==> config.mk <==
export PLATFORM = ihp-sg13g2
export DESIGN_NAME = unified_mem_arbiter
export DESIGN_NICKNAME = d
export VERILOG_FILES = /design/src/rtl/unified_mem_arbiter.sv
export SDC_FILE = /design/constraint.sdc
export NUM_CORES = 1
export LEC_CHECK = 0
export ABC_CLOCK_PERIOD_IN_PS = 800
export BUFFER_PORTS_ARGS = -buffer_cell sg13g2_buf_2
export CAP_MARGIN = 0
export CORE_MARGIN = 20
export CORE_UTILIZATION = 41
export DETAILED_ROUTE_END_ITERATION = 10
export MAX_ROUTING_LAYER = Metal4
export PLACE_DENSITY = 0.78
export SETUP_SLACK_MARGIN = 0.5
export SLEW_MARGIN = 20
export SYNTH_ARGS = -nofsm -noshare
export SYNTH_HDL_FRONTEND = slang
export SYNTH_SLANG_ARGS = --single-unit
==> constraint.sdc <==
create_clock -name clk -period 0.8 [get_ports clk]
set_input_delay 0 -clock clk [delete_from_list [all_inputs] [get_ports clk]]
set_output_delay 0 -clock clk [all_outputs]
set_load 0.02 [all_outputs]
==> src/rtl/unified_mem_arbiter.sv <==
// Single-port memory arbiter between instruction fetch and the MEM stage; MEM wins, bounded IF starvation.
// Optional conflict counter enabled by defining ARB_PERF_CNT_EN.
module unified_mem_arbiter #(
  parameter int ADDR_W     = 6,
  parameter int MAX_STARVE = 4
) (
  input  logic              clk,
  input  logic              rst,
  input  logic              if_req,
  input  logic [ADDR_W-1:0] if_addr,
  output logic [31:0]       if_rdata,
  output logic              if_valid,
  output logic              stall_if,
  input  logic              ex_rd,
  input  logic              ex_wr,
  input  logic [ADDR_W-1:0] ex_addr,
  input  logic [2:0]        ex_funct3,
  input  logic [31:0]       ex_wdata,
  output logic [31:0]       ex_rdata,
  output logic              ex_done,
  output logic              stall_ex,
  output logic              err_rdwr,
  output logic              m_read,
  output logic              m_write,
  output logic [ADDR_W-1:0] m_addr,
  output logic [2:0]        m_funct3,
  output logic [31:0]       m_wdata,
  input  logic [31:0]       m_rdata,
  output logic [15:0]       conflict_cnt
);

  typedef enum logic {PRIO_EX, FORCE_IF} state_t;

  localparam logic [3:0] LP_SAT = 4'(MAX_STARVE - 1);

  state_t      r_state;
  state_t      w_state_nxt;
  logic [3:0]  r_starve_cnt;
  logic [31:0] r_if_rdata;
  logic [31:0] r_ex_rdata;
  logic        r_if_valid;
  logic        r_ex_done;
  logic        r_err_rdwr;
  logic        w_ex_pend;
  logic        w_conflict;
  logic        w_grant_if;
  logic        w_grant_ex;

  assign w_ex_pend  = ex_rd | ex_wr;
  assign w_conflict = if_req & w_ex_pend;

  always_ff @(posedge clk or negedge rst) begin
    if (!rst) r_state <= PRIO_EX;
    else      r_state <= w_state_nxt;
  end

  // A conflict seen in PRIO_EX is always won by EX, so conflict alone qualifies the grant.
  always_comb begin
    w_state_nxt = r_state;
    unique case (r_state)
      PRIO_EX:  if (w_conflict && (r_starve_cnt == LP_SAT)) w_state_nxt = FORCE_IF;
      FORCE_IF: w_state_nxt = PRIO_EX;
      default:  w_state_nxt = PRIO_EX;
    endcase
  end

  // Grants are suppressed while reset is held so the memory sees no access.
  always_comb begin
    w_grant_if = 1'b0;
    w_grant_ex = 1'b0;
    m_read     = 1'b0;
    m_write    = 1'b0;
    m_addr     = '0;
    m_funct3   = '0;
    m_wdata    = '0;
    if (rst) begin
      unique case (r_state)
        FORCE_IF: begin
          w_grant_if = if_req;
          w_grant_ex = w_ex_pend & ~if_req;
        end
        default: begin
          w_grant_ex = w_ex_pend;
          w_grant_if = if_req & ~w_ex_pend;
        end
      endcase
    end
    if (w_grant_ex) begin
      m_read   = ex_rd & ~ex_wr;
      m_write  = ex_wr;
      m_addr   = ex_addr;
      m_funct3 = ex_funct3;
      m_wdata  = ex_wdata;
    end else if (w_grant_if) begin
      m_read   = 1'b1;
      m_addr   = if_addr;
      m_funct3 = 3'b010;
    end
  end

  assign stall_if = if_req & ~w_grant_if & rst;
  assign stall_ex = w_ex_pend & ~w_grant_ex & rst;

  always_ff @(posedge clk or negedge rst) begin
    if (!rst)                                r_starve_cnt <= '0;
    else if (w_grant_if || !if_req)          r_starve_cnt <= '0;
    else if (w_conflict && w_grant_ex && (r_starve_cnt != LP_SAT))
                                             r_starve_cnt <= r_starve_cnt + 4'd1;
  end

  always_ff @(posedge clk or negedge rst) begin
    if (!rst) begin
      r_if_rdata <= '0;
      r_ex_rdata <= '0;
      r_if_valid <= 1'b0;
      r_ex_done  <= 1'b0;
      r_err_rdwr <= 1'b0;
    end else begin
      r_if_valid <= w_grant_if;
      r_ex_done  <= w_grant_ex;
      if (w_grant_if)                      r_if_rdata <= m_rdata;
      if (w_grant_ex && ex_rd && !ex_wr)   r_ex_rdata <= m_rdata;
      if (ex_rd && ex_wr)                  r_err_rdwr <= 1'b1;
    end
  end

  assign if_rdata = r_if_rdata;
  assign ex_rdata = r_ex_rdata;
  assign if_valid = r_if_valid;
  assign ex_done  = r_ex_done;
  assign err_rdwr = r_err_rdwr;

`ifdef ARB_PERF_CNT_EN
  logic [15:0] r_conflict_cnt;

  always_ff @(posedge clk or negedge rst) begin
    if (!rst)                                     r_conflict_cnt <= '0;
    else if (w_conflict && (r_conflict_cnt != '1)) r_conflict_cnt <= r_conflict_cnt + 16'd1;
  end

  assign conflict_cnt = r_conflict_cnt;
`else
  assign conflict_cnt = '0;
`endif

endmodule

==> ihp-sg13g2_excerpts/config.mk <==
# From ihp-sg13g2/config.mk (excerpt)
# The design's config.mk overrides what is set with ?=.
export DONT_USE_CELLS += \
sg13g2_lgcp_1 \
sg13g2_sighold \
sg13g2_slgcp_1 \
sg13g2_dfrbp_2
export IO_PLACER_V ?= Metal2
export IO_PLACER_H ?= Metal3
export MIN_ROUTING_LAYER    ?= Metal2
export MAX_ROUTING_LAYER    ?= Metal5
==> ihp-sg13g2_excerpts/tech.lef <==
# From ihp-sg13g2/lef/sg13g2_tech.lef (excerpt)
LAYER Metal1
  TYPE ROUTING ;
  DIRECTION HORIZONTAL ;
  PITCH 0.42 ;
  WIDTH 0.16 ;
END Metal1
LAYER Metal2
  TYPE ROUTING ;
  DIRECTION VERTICAL ;
  PITCH 0.48 ;
  WIDTH 0.20 ;
END Metal2
LAYER Metal3
  TYPE ROUTING ;
  DIRECTION HORIZONTAL ;
  PITCH 0.42 ;
  WIDTH 0.20 ;
END Metal3
LAYER Metal4
  TYPE ROUTING ;
  DIRECTION VERTICAL ;
  PITCH 0.48 ;
  WIDTH 0.20 ;
END Metal4
LAYER Metal5
  TYPE ROUTING ;
  DIRECTION HORIZONTAL ;
  PITCH 0.42 ;
  WIDTH 0.20 ;
END Metal5
# From ihp-sg13g2/lef/sg13g2_stdcell.lef (excerpt)
SITE CoreSite
  CLASS CORE ;
  SIZE 0.48 BY 3.78 ;
END CoreSite
==> ihp-sg13g2_excerpts/setRC.tcl <==
# From ihp-sg13g2/setRC.tcl (excerpt)
# Resistance in kohm and capacitance in pF, per um of wire. Final timing uses extracted values instead.
set_layer_rc -layer Metal2 -resistance 2.53519E-03 -capacitance 1.69121E-04
set_layer_rc -layer Metal3 -resistance 1.54329E-03 -capacitance 1.82832E-04
set_layer_rc -layer Metal4 -resistance 6.31424E-04 -capacitance 1.66454E-04
set_layer_rc -layer Metal5 -resistance 6.84051E-04 -capacitance 8.57431E-05
set_wire_rc -signal -resistance 2.07259E-03 -capacitance 1.73072E-04
set_wire_rc -clock -resistance 2.48603E-03 -capacitance 1.44812E-04
==> ihp-sg13g2_excerpts/cells.lib <==
/* An excerpt, not the whole library; the values are those that the flow read. Cells: for some kinds
   of gate, the type with the most total area after synthesis of the first run. It also covers part
   of the worst setup path after layout of the first run. Delay tables are given for some arcs of
   that path. The other tables are samples, cut to their first index points. Other cells, attributes
   and tables are omitted. */
/* ihp-sg13g2/lib/sg13g2_stdcell_typ_1p20V_25C.lib */
library (sg13g2_stdcell_typ_1p20V_25C) {
  delay_model : table_lookup;
  capacitive_load_unit (1,pf);
  leakage_power_unit : "1pW";
  time_unit : "1ns";
  voltage_unit : "1V";
  nom_temperature : 25;
  nom_voltage : 1.2;
  operating_conditions (sg13g2_stdcell_typ_1p20V_25C) {
    process : 1;
    temperature : 25;
    voltage : 1.2;
  }
  power_lut_template (POWER_7x7ds1) {
    variable_1 : input_transition_time;
    variable_2 : total_output_net_capacitance;
  }
  lu_table_template (TIMING_DELAY_7x7ds1) {
    variable_1 : input_net_transition;
    variable_2 : total_output_net_capacitance;
  }
  power_lut_template (passive_POWER_7x1ds1) {
    variable_1 : input_transition_time;
  }
  cell (sg13g2_and2_1) {
    area : 9.072;
    cell_leakage_power : 137.61;
    pin (X) {
      direction : "output";
      function : "(A*B)";
    }
    pin (A) {
      direction : "input";
      capacitance : 0.00254256;
    }
    pin (B) {
      direction : "input";
      capacitance : 0.00253612;
    }
  }
  cell (sg13g2_and2_2) {
    area : 10.8864;
    pin (X) {
      direction : "output";
      function : "(A*B)";
      timing () {
        related_pin : "A";
        timing_sense : positive_unate;
        timing_type : combinational;
        cell_fall (TIMING_DELAY_7x7ds1) {
          index_1 ("0.0186, 0.0966, 0.174, 0.3294, 0.6408, 1.263, 2.5074");
          index_2 ("0.001, 0.0468, 0.078, 0.1296, 0.216, 0.36, 0.6");
          values ( \
            "0.0697202, 0.133796, 0.169138, 0.226703, 0.322643, 0.482358, 0.748029", \
            "0.107872, 0.173003, 0.208541, 0.266091, 0.36202, 0.521536, 0.787212", \
            "0.134047, 0.201221, 0.236696, 0.294344, 0.390263, 0.549864, 0.815429", \
            "0.172151, 0.244054, 0.279942, 0.337329, 0.433132, 0.592437, 0.85808", \
            "0.225193, 0.306963, 0.342876, 0.400576, 0.49614, 0.654882, 0.919966", \
            "0.291678, 0.388663, 0.427727, 0.486373, 0.580926, 0.737878, 1.00277", \
            "0.375154, 0.493895, 0.537541, 0.598657, 0.694231, 0.852727, 1.11755" \
          );
        }
      }
    }
    pin (A) {
      direction : "input";
      capacitance : 0.00253864;
    }
    pin (B) {
      direction : "input";
      capacitance : 0.00255322;
    }
  }
  cell (sg13g2_buf_8) {
    area : 23.5872;
    pin (X) {
      direction : "output";
      function : "A";
      timing () {
        related_pin : "A";
        timing_sense : positive_unate;
        timing_type : combinational;
        cell_rise (TIMING_DELAY_7x7ds1) {
          index_1 ("0.0186, 0.0966, 0.174, 0.3294, 0.6408, 1.263, 2.5074");
          index_2 ("0.001, 0.1872, 0.312, 0.5184, 0.864, 1.44, 2.4");
          values ( \
            "0.0558704, 0.128711, 0.172578, 0.244419, 0.365035, 0.565099, 0.898737", \
            "0.0936785, 0.167695, 0.211413, 0.283443, 0.403843, 0.604508, 0.938082", \
            "0.118276, 0.194256, 0.23788, 0.309986, 0.430223, 0.630608, 0.964049", \
            "0.153844, 0.234287, 0.277558, 0.348997, 0.468887, 0.668695, 1.00243", \
            "0.202884, 0.292883, 0.335451, 0.406911, 0.526009, 0.725633, 1.05896", \
            "0.269509, 0.377137, 0.419155, 0.489546, 0.608051, 0.806617, 1.13888", \
            "0.359444, 0.487487, 0.536873, 0.606497, 0.725066, 0.923544, 1.25452" \
          );
        }
      }
    }
    pin (A) {
      direction : "input";
      capacitance : 0.00856578;
    }
  }
  cell (sg13g2_dfrbpq_1) {
    area : 48.9888;
    cell_leakage_power : 510.516;
    pin (Q) {
      direction : "output";
      function : "IQ";
    }
    pin (CLK) {
      direction : "input";
      capacitance : 0.00276968;
      internal_power () {
        rise_power (passive_POWER_7x1ds1) {
          index_1 ("0.0186, 0.0966, 0.174");
          values ( \
            "0.0110468, 0.0106605, 0.0106869" \
          );
        }
      }
    }
    pin (D) {
      direction : "input";
      capacitance : 0.00141962;
    }
    pin (RESET_B) {
      direction : "input";
      capacitance : 0.00508666;
    }
    ff (IQ,IQN) {
      clear : "RESET_B'";
      clocked_on : "CLK";
      next_state : "D";
    }
  }
  cell (sg13g2_dfrbpq_2) {
    area : 50.8032;
    pin (Q) {
      direction : "output";
      function : "IQ";
      timing () {
        related_pin : "CLK";
        timing_sense : non_unate;
        timing_type : rising_edge;
        cell_fall (TIMING_DELAY_7x7ds1) {
          index_1 ("0.0186, 0.0966, 0.174, 0.3294, 0.6408, 1.263, 2.5074");
          index_2 ("0.001, 0.0468, 0.078, 0.1296, 0.216, 0.36, 0.6");
          values ( \
            "0.166796, 0.229169, 0.264228, 0.321604, 0.417295, 0.576601, 0.841756", \
            "0.204373, 0.266674, 0.301771, 0.359087, 0.454836, 0.614001, 0.879566", \
            "0.229688, 0.291984, 0.327085, 0.384473, 0.480137, 0.639458, 0.904642", \
            "0.266348, 0.328652, 0.363775, 0.42114, 0.516847, 0.676008, 0.941281", \
            "0.317347, 0.379652, 0.414753, 0.472102, 0.567793, 0.727, 0.992259", \
            "0.386113, 0.448498, 0.483598, 0.540978, 0.636648, 0.795895, 1.06114", \
            "0.47277, 0.535037, 0.570129, 0.627507, 0.723248, 0.882508, 1.14765" \
          );
        }
      }
    }
    pin (CLK) {
      direction : "input";
      capacitance : 0.00277906;
    }
    pin (D) {
      direction : "input";
      capacitance : 0.00142328;
    }
    pin (RESET_B) {
      direction : "input";
      capacitance : 0.00513072;
    }
    ff (IQ,IQN) {
      clear : "RESET_B'";
      clocked_on : "CLK";
      next_state : "D";
    }
  }
  cell (sg13g2_mux2_1) {
    area : 18.144;
    cell_leakage_power : 246.339;
    pin (X) {
      direction : "output";
      function : "(!S*A0)+(S*A1)";
      internal_power () {
        related_pin : "S";
        rise_power (POWER_7x7ds1) {
          index_1 ("0.0186, 0.0966");
          index_2 ("0.001, 0.0234, 0.039");
          values ( \
            "0.00907677, 0.00945737, 0.00948487", \
            "0.00898543, 0.00934673, 0.00940513" \
          );
        }
      }
    }
    pin (A0) {
      direction : "input";
      capacitance : 0.00278055;
    }
    pin (A1) {
      direction : "input";
      capacitance : 0.00288461;
    }
    pin (S) {
      direction : "input";
      capacitance : 0.00505031;
    }
  }
}
The excerpt's cells in the synthesized netlist of the first run
Instances and area: dfrbpq_1 (count 72, area 3527.2 um^2); mux2_1 (count 64, area 1161.2 um^2); and2_1 (count 36, area 326.6 um^2); buf_8 (count 10, area 235.9 um^2); other types (16) (count 80, area 655.0 um^2); all cells (count 262, area 5905.9 um^2).

Slew, load and delay along the final worst setup path of the first run
With extracted wires. A load is pins plus wire; the timer also models wire resistance, so a delay can differ from the table's value at that load.

Kind: flip-flop to output port. Clock arrival at the launching flip-flop: 0.3301 ns.

Arcs: dfrbpq_2 (pins CLK->Q, edges rise->fall, wire delay to the input 0.0000 ns, slew at the input 0.0340 ns, fanout 3, output load 0.0099 pF, arc delay 0.1863 ns); and2_2 (pins A->X, edges fall->fall, wire delay to the input 0.0001 ns, slew at the input 0.0290 ns, fanout 2, output load 0.0143 pF, arc delay 0.0933 ns); nor3_2 (pins C->Y, edges fall->rise, wire delay to the input 0.0003 ns, slew at the input 0.0365 ns, fanout 3, output load 0.0211 pF, arc delay 0.1430 ns); buf_8 (pins A->X, edges rise->rise, wire delay to the input 0.0004 ns, slew at the input 0.1628 ns, fanout 6, output load 0.0644 pF, arc delay 0.1398 ns); buf_8 (pins A->X, edges rise->rise, wire delay to the input 0.0012 ns, slew at the input 0.0488 ns, fanout 2, output load 0.0106 pF, arc delay 0.0743 ns); nand2_2 (pins A->Y, edges rise->fall, wire delay to the input 0.0001 ns, slew at the input 0.0203 ns, fanout 1, output load 0.0046 pF, arc delay 0.0361 ns); o21ai_1 (pins B1->Y, edges fall->rise, wire delay to the input 0.0000 ns, slew at the input 0.0262 ns, fanout 1, output load 0.0138 pF, arc delay 0.0738 ns); buf_2 (pins A->X, edges rise->rise, wire delay to the input 0.0003 ns, slew at the input 0.1652 ns, fanout 1, output load 0.0285 pF, arc delay 0.1580 ns).

Data arrival time: 1.2378 ns. Required time: 0.8000 ns. Slack: -0.4378 ns.

==> results of run 1 <==
[per-stage QoR]
stage               instances  TNS (ns)  area (um2)  power [uW]  setup slack (ns)
finish                    602    -34.80       11300       12400            -0.438
global route              602    -41.08       11300       12800            -0.523
CTS                       576    -30.84       10900       12100            -0.408
detailed placement        500     -9.15        8140        7970            -0.177
floorplan                 277     -1.51        6250        6970           -0.0572
global placement          498     -6.30        8130        7920            -0.117
[state kept, by name, summed over array words and instances (netlist names)]
register and cells:
err_rdwr 1, ex_done 1, ex_rdata 32, if_rdata 32, if_valid 1, r_starve_cnt 4, r_state 1
[final cells by class]
cell class / instances / area (um2) / share of cell area
Clock buffer: 24 / 443 / 0.0391
Clock inverter: 8 / 43.5 / 0.00385
Inverter: 13 / 70.8 / 0.00625
Multi-Input combinational cell: 147 / 2060 / 0.182
Sequential cell: 72 / 3650 / 0.323
Tie cell: 16 / 116 / 0.0103
Timing Repair Buffer: 322 / 4930 / 0.436
[metal layers]
metal   part of all wire  global-route usage
Metal2              0.56               0.271
Metal4             0.025            0.000353
Metal5                 0                   -
Metal3              0.42               0.150
[worst max path at each step]
stage / from / to / slack [ns]
2_1_floorplan: r_state / ex_rdata[0] / -0.06
3_3_place_gp: r_state / ex_rdata[17] / -0.12
3_5_place_dp: rst / if_rdata[17] / -0.18
4_1_cts: r_state / m_addr[0] / -0.41
5_1_grt: r_state / m_addr[2] / -0.52
6_report: r_state / m_addr[2] / -0.44
[power by group through the flow]
stage | Clock [uW] | Sequential [uW] | Combinational (uW)
after floorplan | 0 | 6300 | 673
after global placement | 0 | 5950 | 1970
after detailed placement | 0 | 5970 | 2000
after CTS | 2700 | 6200 | 3240
after global routing | 2910 | 6270 | 3620
final | 2690 | 6220 | 3450
[critical path, cell delays in order (launching register included)]
cell and delay [ns]:
dfrbpq_2 0.19, and2_2 0.09, nor3_2 0.14, buf_8 0.14, buf_8 0.07, nand2_2 0.04
o21ai_1 0.07, buf_2 0.16
[logic make-up after synthesis]
| family | synth area share |
|---|---|
| DFF | 0.597 |
| AOI/OAI and AO/OA | 0.0252 |
| and+or+nand+nor | 0.101 |
| other | 0.00123 |
| muxes | 0.197 |
| buffers and inverters | 0.0790 |
[cells in the final DEF, fill, tap and decap left out, types with 2 or more instances in the layout]
cell and instances:
tielo 16, buf_1 82, buf_2 111, nor4_2 2
buf_8 140, a21oi_1 3, nand2_2 10, buf_4 3
buf_16 9, nor2_1 3, nand3b_1 2, o21ai_1 11
dfrbpq_1 2, nor3_2 4, nand2_1 3, nand3_1 3
and2_2 35, mux2_1 64, nor2_2 3, dfrbpq_2 70
inv_1 21
[what timing repair did]
item,CTS,global route
setup buffers,44,25
pin swaps,10,8
setup endpoints to repair,215,186
endpoints found under the hold margin,66,65
resized for setup,208,27
==> metrics.csv, run 1 <==
metric;value;unit
post-route-period-util;1.55;
final_nets;673;
grt_pass1_vias;3207;
regToRegSetupSlack;-0.41;ns
period_minus_slack;1.24;ns
worst_slack;-0.438;ns
power.switching;2660;uW
holdPathEnd;if_rdata[3];
rsz0062_at_grt;yes;
clk_latency;0.33;ns
intPower;9690;uW
gr-total-overflow;0;
min_from;m_rdata[3];
pwr-share-seq;0.503;
setup_viol;111;
place_congestion;0.795;
synthFlopType;dfrbpq_1;
fp-row-count;31;
whs;-0.134;ns
wire_per_inst;33.3;um
drive_above_1_share;0.645;
swShare;0.216;
drv_fanout;1;
cts_made_buffers;17;
cts_tree;done;
hold_violations;63;
io_buffer_count;195;
endpoint_kind;primary output;
fillers;447;
avgSynthCellArea;22.5;um2
fin_util;0.808;
area_delta_synth_final;91.6;%
die_h;160;um
powerDensity;1090;nW/um2
leakagePower;0.335;uW
yosysWarnings;1;
combPwrFrac;0.279;
synthCells;262;
nWellTaps;0;
dr_wl_metal3;8360;um
rr_worst_depth;10;
r2r_start;r_state;
power_frac_clock;0.218;
fp.dieArea;25600;um2
clk_pin_slew_worst_paths;0.03;ns
core_area;14000;um2
yosysTopAreaCell;dfrbpq_1;
grt_max_degree;17;
clockBufferDepth;2;
fmax;808;MHz
wirelength;20100;um
violations;hold timing, fanout limit, setup timing;
skew;0.00328;ns
start_kind;flip-flop;
finalMaxSlewViolations;0;
crit_type;reg -> out;
slew_headroom;0.906;
crit_fanout;6;
tightest_slew;0.236;ns
antenna_left;0;
antenna_cells;0;
grt_first_pass_wirelength;27900;um
drc;0;
wl_metal2;11200;um
dr.first_iter.drc_count;189;
cts-root-buf;buf_4;
syn_area;5910;um2
ir_worst_vdd;0.0177;V
outcome;complete, but fails checks;
synth_area_leaders;dfrbpq_1 (60%), mux2_1 (20%), and2_1 (5.5%), buf_8 (4.0%), buf_1 (2.0%);
drt_pass1_iterations;4;
die-width;160;um
num_vias;3122;
viasPerCell;5.19;
start_util;0.422;
ys_seq_area_frac;0.597;
cp.required;0.80;ns
htreeDepth;4;
synth_commonest_cells;dfrbpq_1 (72), mux2_1 (64), and2_1 (36);
ios;212;
metal4_length;496;um
grt_usage;0.141;
hold_depth;2;
max-cap-violations;0;
numClockSinks;72;
synth.distinct_cells;20;
dp_hpwl;13000;um
yosysMostFrequentCell;dfrbpq_1;
crit_arrival;1.24;ns
rr_endpoint;ex_rdata[27];
hold_class;in -> reg;
antenna_found_initial;0;
synth_seq_cells;72;
yosysTopAreaCellShare;0.597;
No activity file was read; power rests on OpenSTA's default activity.
==> run 2, diff against run 1 <==
--- a/config.mk
+++ b/config.mk
@@ -12,7 +12,7 @@
 export CORE_UTILIZATION = 41
 export DETAILED_ROUTE_END_ITERATION = 10
 export MAX_ROUTING_LAYER = Metal4
-export PLACE_DENSITY = 0.78
+export PLACE_DENSITY = 0.82
 export SETUP_SLACK_MARGIN = 0.5
 export SLEW_MARGIN = 20
 export SYNTH_ARGS = -nofsm -noshare
==> metrics.csv, run 2 (synthesis gave the netlist of run 1 again) <==
metric;value;unit;change
dp_hpwl;13000;um;+0.39%
core_area;14000;um2;unchanged
endpoint_kind;primary output;;
crit_buf_inv;5;;+2
leakagePower;0.341;uW;+1.7%
fin_area;11300;um2;about the same
hold_class;in -> reg;;
gr-total-overflow;0;;unchanged
place_area;8080;um2;-0.82%
cts-root-buf;buf_4;;
final_cell_mix;buf_8 (138), buf_2 (106), buf_1 (81);;
fmax;755;MHz;-6.6%
hold_violations;65;;+3.2%
place_ws;-0.227;ns;-0.0503 ns
die-width;160;um;unchanged
fillers;432;;-3.4%
numClockSinks;72;;unchanged
start_kind;flip-flop;;
clk_pin_slew_worst_paths;0.03;ns;about the same
critical_path_depth;9;;+2
grt_first_pass_wirelength;28000;um;+0.41%
clockBufferDepth;2;;unchanged
seq_area;3660;um2;about the same
grt_max_degree;17;;unchanged
crit_fanout;8;;+2
area_delta_synth_final;91.5;%;about the same
drive_above_1_share;0.643;;-0.00178
outcome;complete, but fails checks;;
grt_pass1_vias;3263;;+1.7%
crit_arrival;1.33;ns;+0.09 ns
whs;-0.136;ns;-0.00209 ns
violations;hold timing, fanout limit, setup timing;;
cts_made_buffers;17;;unchanged
fin_util;0.807;;about the same
ir_worst_vdd;0.0122;V;-31%
antenna_found_initial;0;;unchanged
clk_latency;0.34;ns;about the same
powerDensity;1100;nW/um2;+0.41%
cts_tree;done;;
dr.first_iter.drc_count;167;;-12%
num_vias;3194;;+2.3%
finalPower;12400;uW;+0.32%
ios;212;;unchanged
grt_usage;0.140;;-0.00176
skew;0.0115;ns;+0.00826 ns
crit_family;buffers and inverters;;
final_cells;599;;-0.50%
nWellTaps;0;;unchanged
slowest_stage;dfrbpq_2;;
htreeDepth;4;;unchanged
metal4_length;622;um;+25%
period_minus_slack;1.33;ns;+0.0872 ns
post-route-period-util;1.66;;+0.109
placedCellCount;491;;-1.8%
multiInputGateArea;2050;um2;-0.70%
drt_pass1_iterations;4;;unchanged
place_congestion;0.797;;+0.15%
start_util;0.422;;unchanged
slew_headroom;0.911;;+0.00478
fp-row-count;31;;unchanged
drv_fanout;1;;unchanged
fp.dieArea;25600;um2;unchanged
wirelength;20900;um;+4.1%
io_buffer_count;195;;unchanged
wire_per_inst;34.9;um;+4.7%
setup_viol;114;;+2.7%
final_nets;670;;-0.45%
slowest_delay;0.19;ns;about the same
antenna_cells;0;;unchanged
antenna_left;0;;unchanged
drc;0;;unchanged
finalMaxSlewViolations;0;;unchanged
final_common_cell;buf_8;;
dr_wl_metal3;8560;um;+2.5%
die_h;160;um;unchanged
crit_type;reg -> out;;
tightest_slew;0.224;ns;-0.0120 ns
worst_slack;-0.525;ns;-0.0872 ns
rr_worst_depth;10;;unchanged
hold_depth;2;;unchanged
rsz0062_at_grt;yes;;
wl_metal2;11700;um;+4.5%
max-cap-violations;0;;unchanged
viasPerCell;5.33;;+2.8%
crit_chain;and2_1 > buf_2 > nor3_2 > buf_8 > buf_8 > buf_16 > nand2_2 > o21ai_1 > buf_2;;
cp.required;0.80;ns;about the same
run 2: per-layer routing:
layer / global-route usage / share of wire / vias to the layer above
Metal5: - / 0 / -
Metal4: 0 / 0.030 / 0
Metal3: 0.153 / 0.41 / 81
Metal2: 0.263 / 0.56 / 1546
Metal1: - / - / 1567
run 2: layout make-up:
class	instances	share of cell area
multi-input cells	147	0.181
inverters	13	0.00626
clock inverters	8	0.00385
clock buffers	24	0.0392
flip-flops and latches	72	0.323
repair buffers	319	0.436
tie cells	16	0.0103
run 2: path summary, 6_finish.rpt:
path | endpoint | start | slack (ns)
max | m_addr[3] | r_state | -0.53
min | if_rdata[13] | m_rdata[13] | -0.14
max reg2reg | if_rdata[10] | r_state | -0.49
min reg2reg | r_state | r_starve_cnt[2] | 0.30
max in group asynchronous | ex_rdata[4] | rst | 0.52
min in group asynchronous | if_rdata[18] | rst | 0.09
run 2: report_power, final:
| group | internal, uW | switching [uW] |
|---|---|---|
| Sequential | 5850 | 383 |
| Clock | 1630 | 1030 |
| Combinational | 2240 | 1260 |
run 2: timing repair:
item / 4_1_cts / 5_1_grt
gates cloned: 0 / 0
setup buffers: 47 / 29
gates resized for setup: 201 / 42
pin swaps: 6 / 7
endpoints found under the setup margin: 230 / 207
endpoints found under the hold margin: 66 / 66
run 2: stage by stage:
step	hold WS (ns)	setup TNS, ns
2_1_floorplan	0.0911	-1.51
3_3_place_gp	0.201	-6.62
3_5_place_dp	0.203	-12.13
4_1_cts	-0.149	-33.70
5_1_grt	-0.158	-47.99
6_report	-0.136	-41.88
==> run 3, diff against run 2 <==
--- a/config.mk
+++ b/config.mk
@@ -5,7 +5,7 @@
 export SDC_FILE = /design/constraint.sdc
 export NUM_CORES = 1
 export LEC_CHECK = 0
-export ABC_CLOCK_PERIOD_IN_PS = 800
+export ABC_CLOCK_PERIOD_IN_PS = 1100
 export BUFFER_PORTS_ARGS = -buffer_cell sg13g2_buf_2
 export CAP_MARGIN = 0
 export CORE_MARGIN = 20
==> constraint.sdc (replaced) <==
create_clock -name clk -period 1.1 [get_ports clk]
set_input_delay 0 -clock clk [delete_from_list [all_inputs] [get_ports clk]]
set_output_delay 0 -clock clk [all_outputs]
set_load 0.02 [all_outputs]
==> metrics.csv, run 3 (synthesis gave the netlist of run 1 again) <==
metric;value;unit;change
cts_made_buffers;17;;unchanged
crit_top_cell;buf_2;;
powerDensity;767;nW/um2;-30%
drv_fanout;1;;unchanged
viasPerCell;5.58;;+4.6%
crit_fanout;4;;-4
io_buffer_count;195;;unchanged
dp_hpwl;13100;um;+0.72%
die_h;160;um;unchanged
place_ws;0.0559;ns;+0.283 ns
slowest_stage;dfrbpq_2;;
clockBufferDepth;2;;unchanged
combPwrFrac;0.294;;+0.011
place_congestion;0.796;;about the same
grt_max_degree;17;;unchanged
endpoint_kind;primary output;;
outcome;complete, but fails checks;;
r2r_start;r_state;;
ir_worst_vdd;0.0233;V;+91%
dr.first_iter.drc_count;302;;+81%
seq_area;3650;um2;about the same
violations;fanout limit, setup timing;;
regToRegSetupSlack;-0.09;ns;+0.40 ns
tightest_slew;0.248;ns;+0.0248 ns
pwr-share-seq;0.493;;-0.009
skew;0.00440;ns;-0.00714 ns
period_minus_slack;1.29;ns;
max-cap-violations;0;;unchanged
nWellTaps;0;;unchanged
rr_worst_depth;9;;-1
crit_family;buffers and inverters;;
power.switching;2070;uW;-22%
crit_chain;buf_2 > nor2_2 > nand3b_1 > buf_4 > buf_8 > o21ai_1 > buf_2;;
htreeDepth;4;;unchanged
fp-row-count;31;;unchanged
fin_util;0.859;;+0.0521
slowest_delay;0.19;ns;about the same
post-route-period-util;1.18;;
die-width;160;um;unchanged
final_cell_mix;buf_8 (140), buf_2 (105), buf_1 (103);;
worst_slack;-0.193;ns;+0.332 ns
fp.dieArea;25600;um2;unchanged
power_frac_clock;0.213;;-0.002
hold_class;in -> async;;
start_kind;flip-flop;;
clk_pin_slew_worst_paths;0.03;ns;about the same
grt_first_pass_wirelength;30800;um;+10%
num_vias;3636;;+14%
area_delta_synth_final;104;%;
ios;212;;unchanged
final_nets;723;;+7.9%
multiInputGateArea;2050;um2;about the same
fillers;374;;-13%
cts_tree;done;;
numClockSinks;72;;unchanged
antenna_left;0;;unchanged
crit_buf_inv;4;;-1
slew_headroom;0.901;;-0.00991
wl_metal2;13200;um;+13%
swShare;0.225;;+0.00904
leakagePower;0.310;uW;-8.9%
grt_usage;0.155;;+0.0153
cp.required;1.10;ns;+0.30 ns
clk_latency;0.33;ns;about the same
drc;0;;unchanged
crit_type;reg -> out;;
gr-total-overflow;0;;unchanged
rr_endpoint;r_starve_cnt[0];;
wirelength;24100;um;+15%
intPower;7160;uW;-26%
wire_per_inst;36.9;um;+5.9%
final_common_cell;buf_8;;
grt_pass1_vias;3510;;+7.6%
core_area;14000;um2;unchanged
start_util;0.422;;unchanged
crit_arrival;1.29;ns;-0.04 ns
setup_viol;78;;-32%
drive_above_1_share;0.586;;-0.0568
cts-root-buf;buf_4;;
antenna_cells;0;;unchanged
dr_wl_metal3;9250;um;+8.0%
drt_pass1_iterations;4;;unchanged
top_layer_used;Metal4;;
hold_violations;0;;-100%
finalMaxSlewViolations;0;;unchanged
antenna_found_initial;0;;unchanged
fmax;773;MHz;
rsz0062_at_grt;yes;;
metal4_length;1620;um;+160%
[run 3: changes by cell type in the layout (fill, tap and decap cells not counted), moves of 2 or more]
cell,change
buf_1,+22
buf_4,-6
buf_8,+2
dlygate4sd3_1,+35
[run 3: per-stage QoR]
stage          cells  cell area (um2)  setup TNS, ns  hold slack, ns  power, uW
2_1_floorplan    277             6250              0          0.0918       5070
5_1_grt          652            12000         -10.99          0.0688       9520
6_report         652            12000          -6.57          0.0719       9230
3_3_place_gp     479             7810              0           0.199       5710
4_1_cts          611            11300          -3.35          0.0313       8920
3_5_place_dp     480             7820              0           0.201       5750
[run 3: worst max path at each step]
stage	to	slack (ns)	cells after the start	from
after floorplan	ex_rdata[0]	0.24	6	r_state
after global placement	ex_rdata[13]	0.09	6	r_state
after detailed placement	ex_rdata[12]	0.06	6	r_state
after CTS	m_wdata[25]	-0.11	7	r_state
after global routing	m_addr[3]	-0.26	8	r_state
final	m_addr[1]	-0.19	7	r_state
[run 3: cell type report]
class / instances / area share
repair buffers: 372 / 0.470
flip-flops and latches: 72 / 0.304
multi-input cells: 147 / 0.170
clock buffers: 24 / 0.0368
tie cells: 16 / 0.00965
inverters: 13 / 0.00603
clock inverters: 8 / 0.00362
[run 3: worst reg2reg max path, stage delays in order, from the launching register on]
cell	delay, ns
dfrbpq_2	0.19
buf_2	0.08
buf_1	0.07
buf_1	0.06
buf_1	0.06
buf_1	0.06
buf_2	0.07
nor3_1	0.23
nand3b_1	0.15
o21ai_1	0.07
[run 3: repair_timing]
item | in CTS | in global routing
setup buffers | 64 | 41
endpoints found under the hold margin | 70 | 0
resized for setup | 219 | 43
setup endpoints to repair | 198 | 196
cloned | 0 | 0
hold buffers | 35 | 0
pin swaps | 4 | 10
[run 3: layer usage]
| metal | global-route usage | vias to the layer above |
|---|---|---|
| Metal3 | 0.158 | 174 |
| Metal5 | - | - |
| Metal2 | 0.293 | 1788 |
| Metal4 | 0.0118 | 0 |
| Metal1 | - | 1674 |
[run 3: power by group through the flow]
stage	sequential [uW]	clock [uW]	combinational (uW)
CTS	4510	1960	2440
finish	4560	1970	2710
detailed placement	4340	0	1410
floorplan	4580	0	489
global placement	4330	0	1380
global route	4590	2090	2840
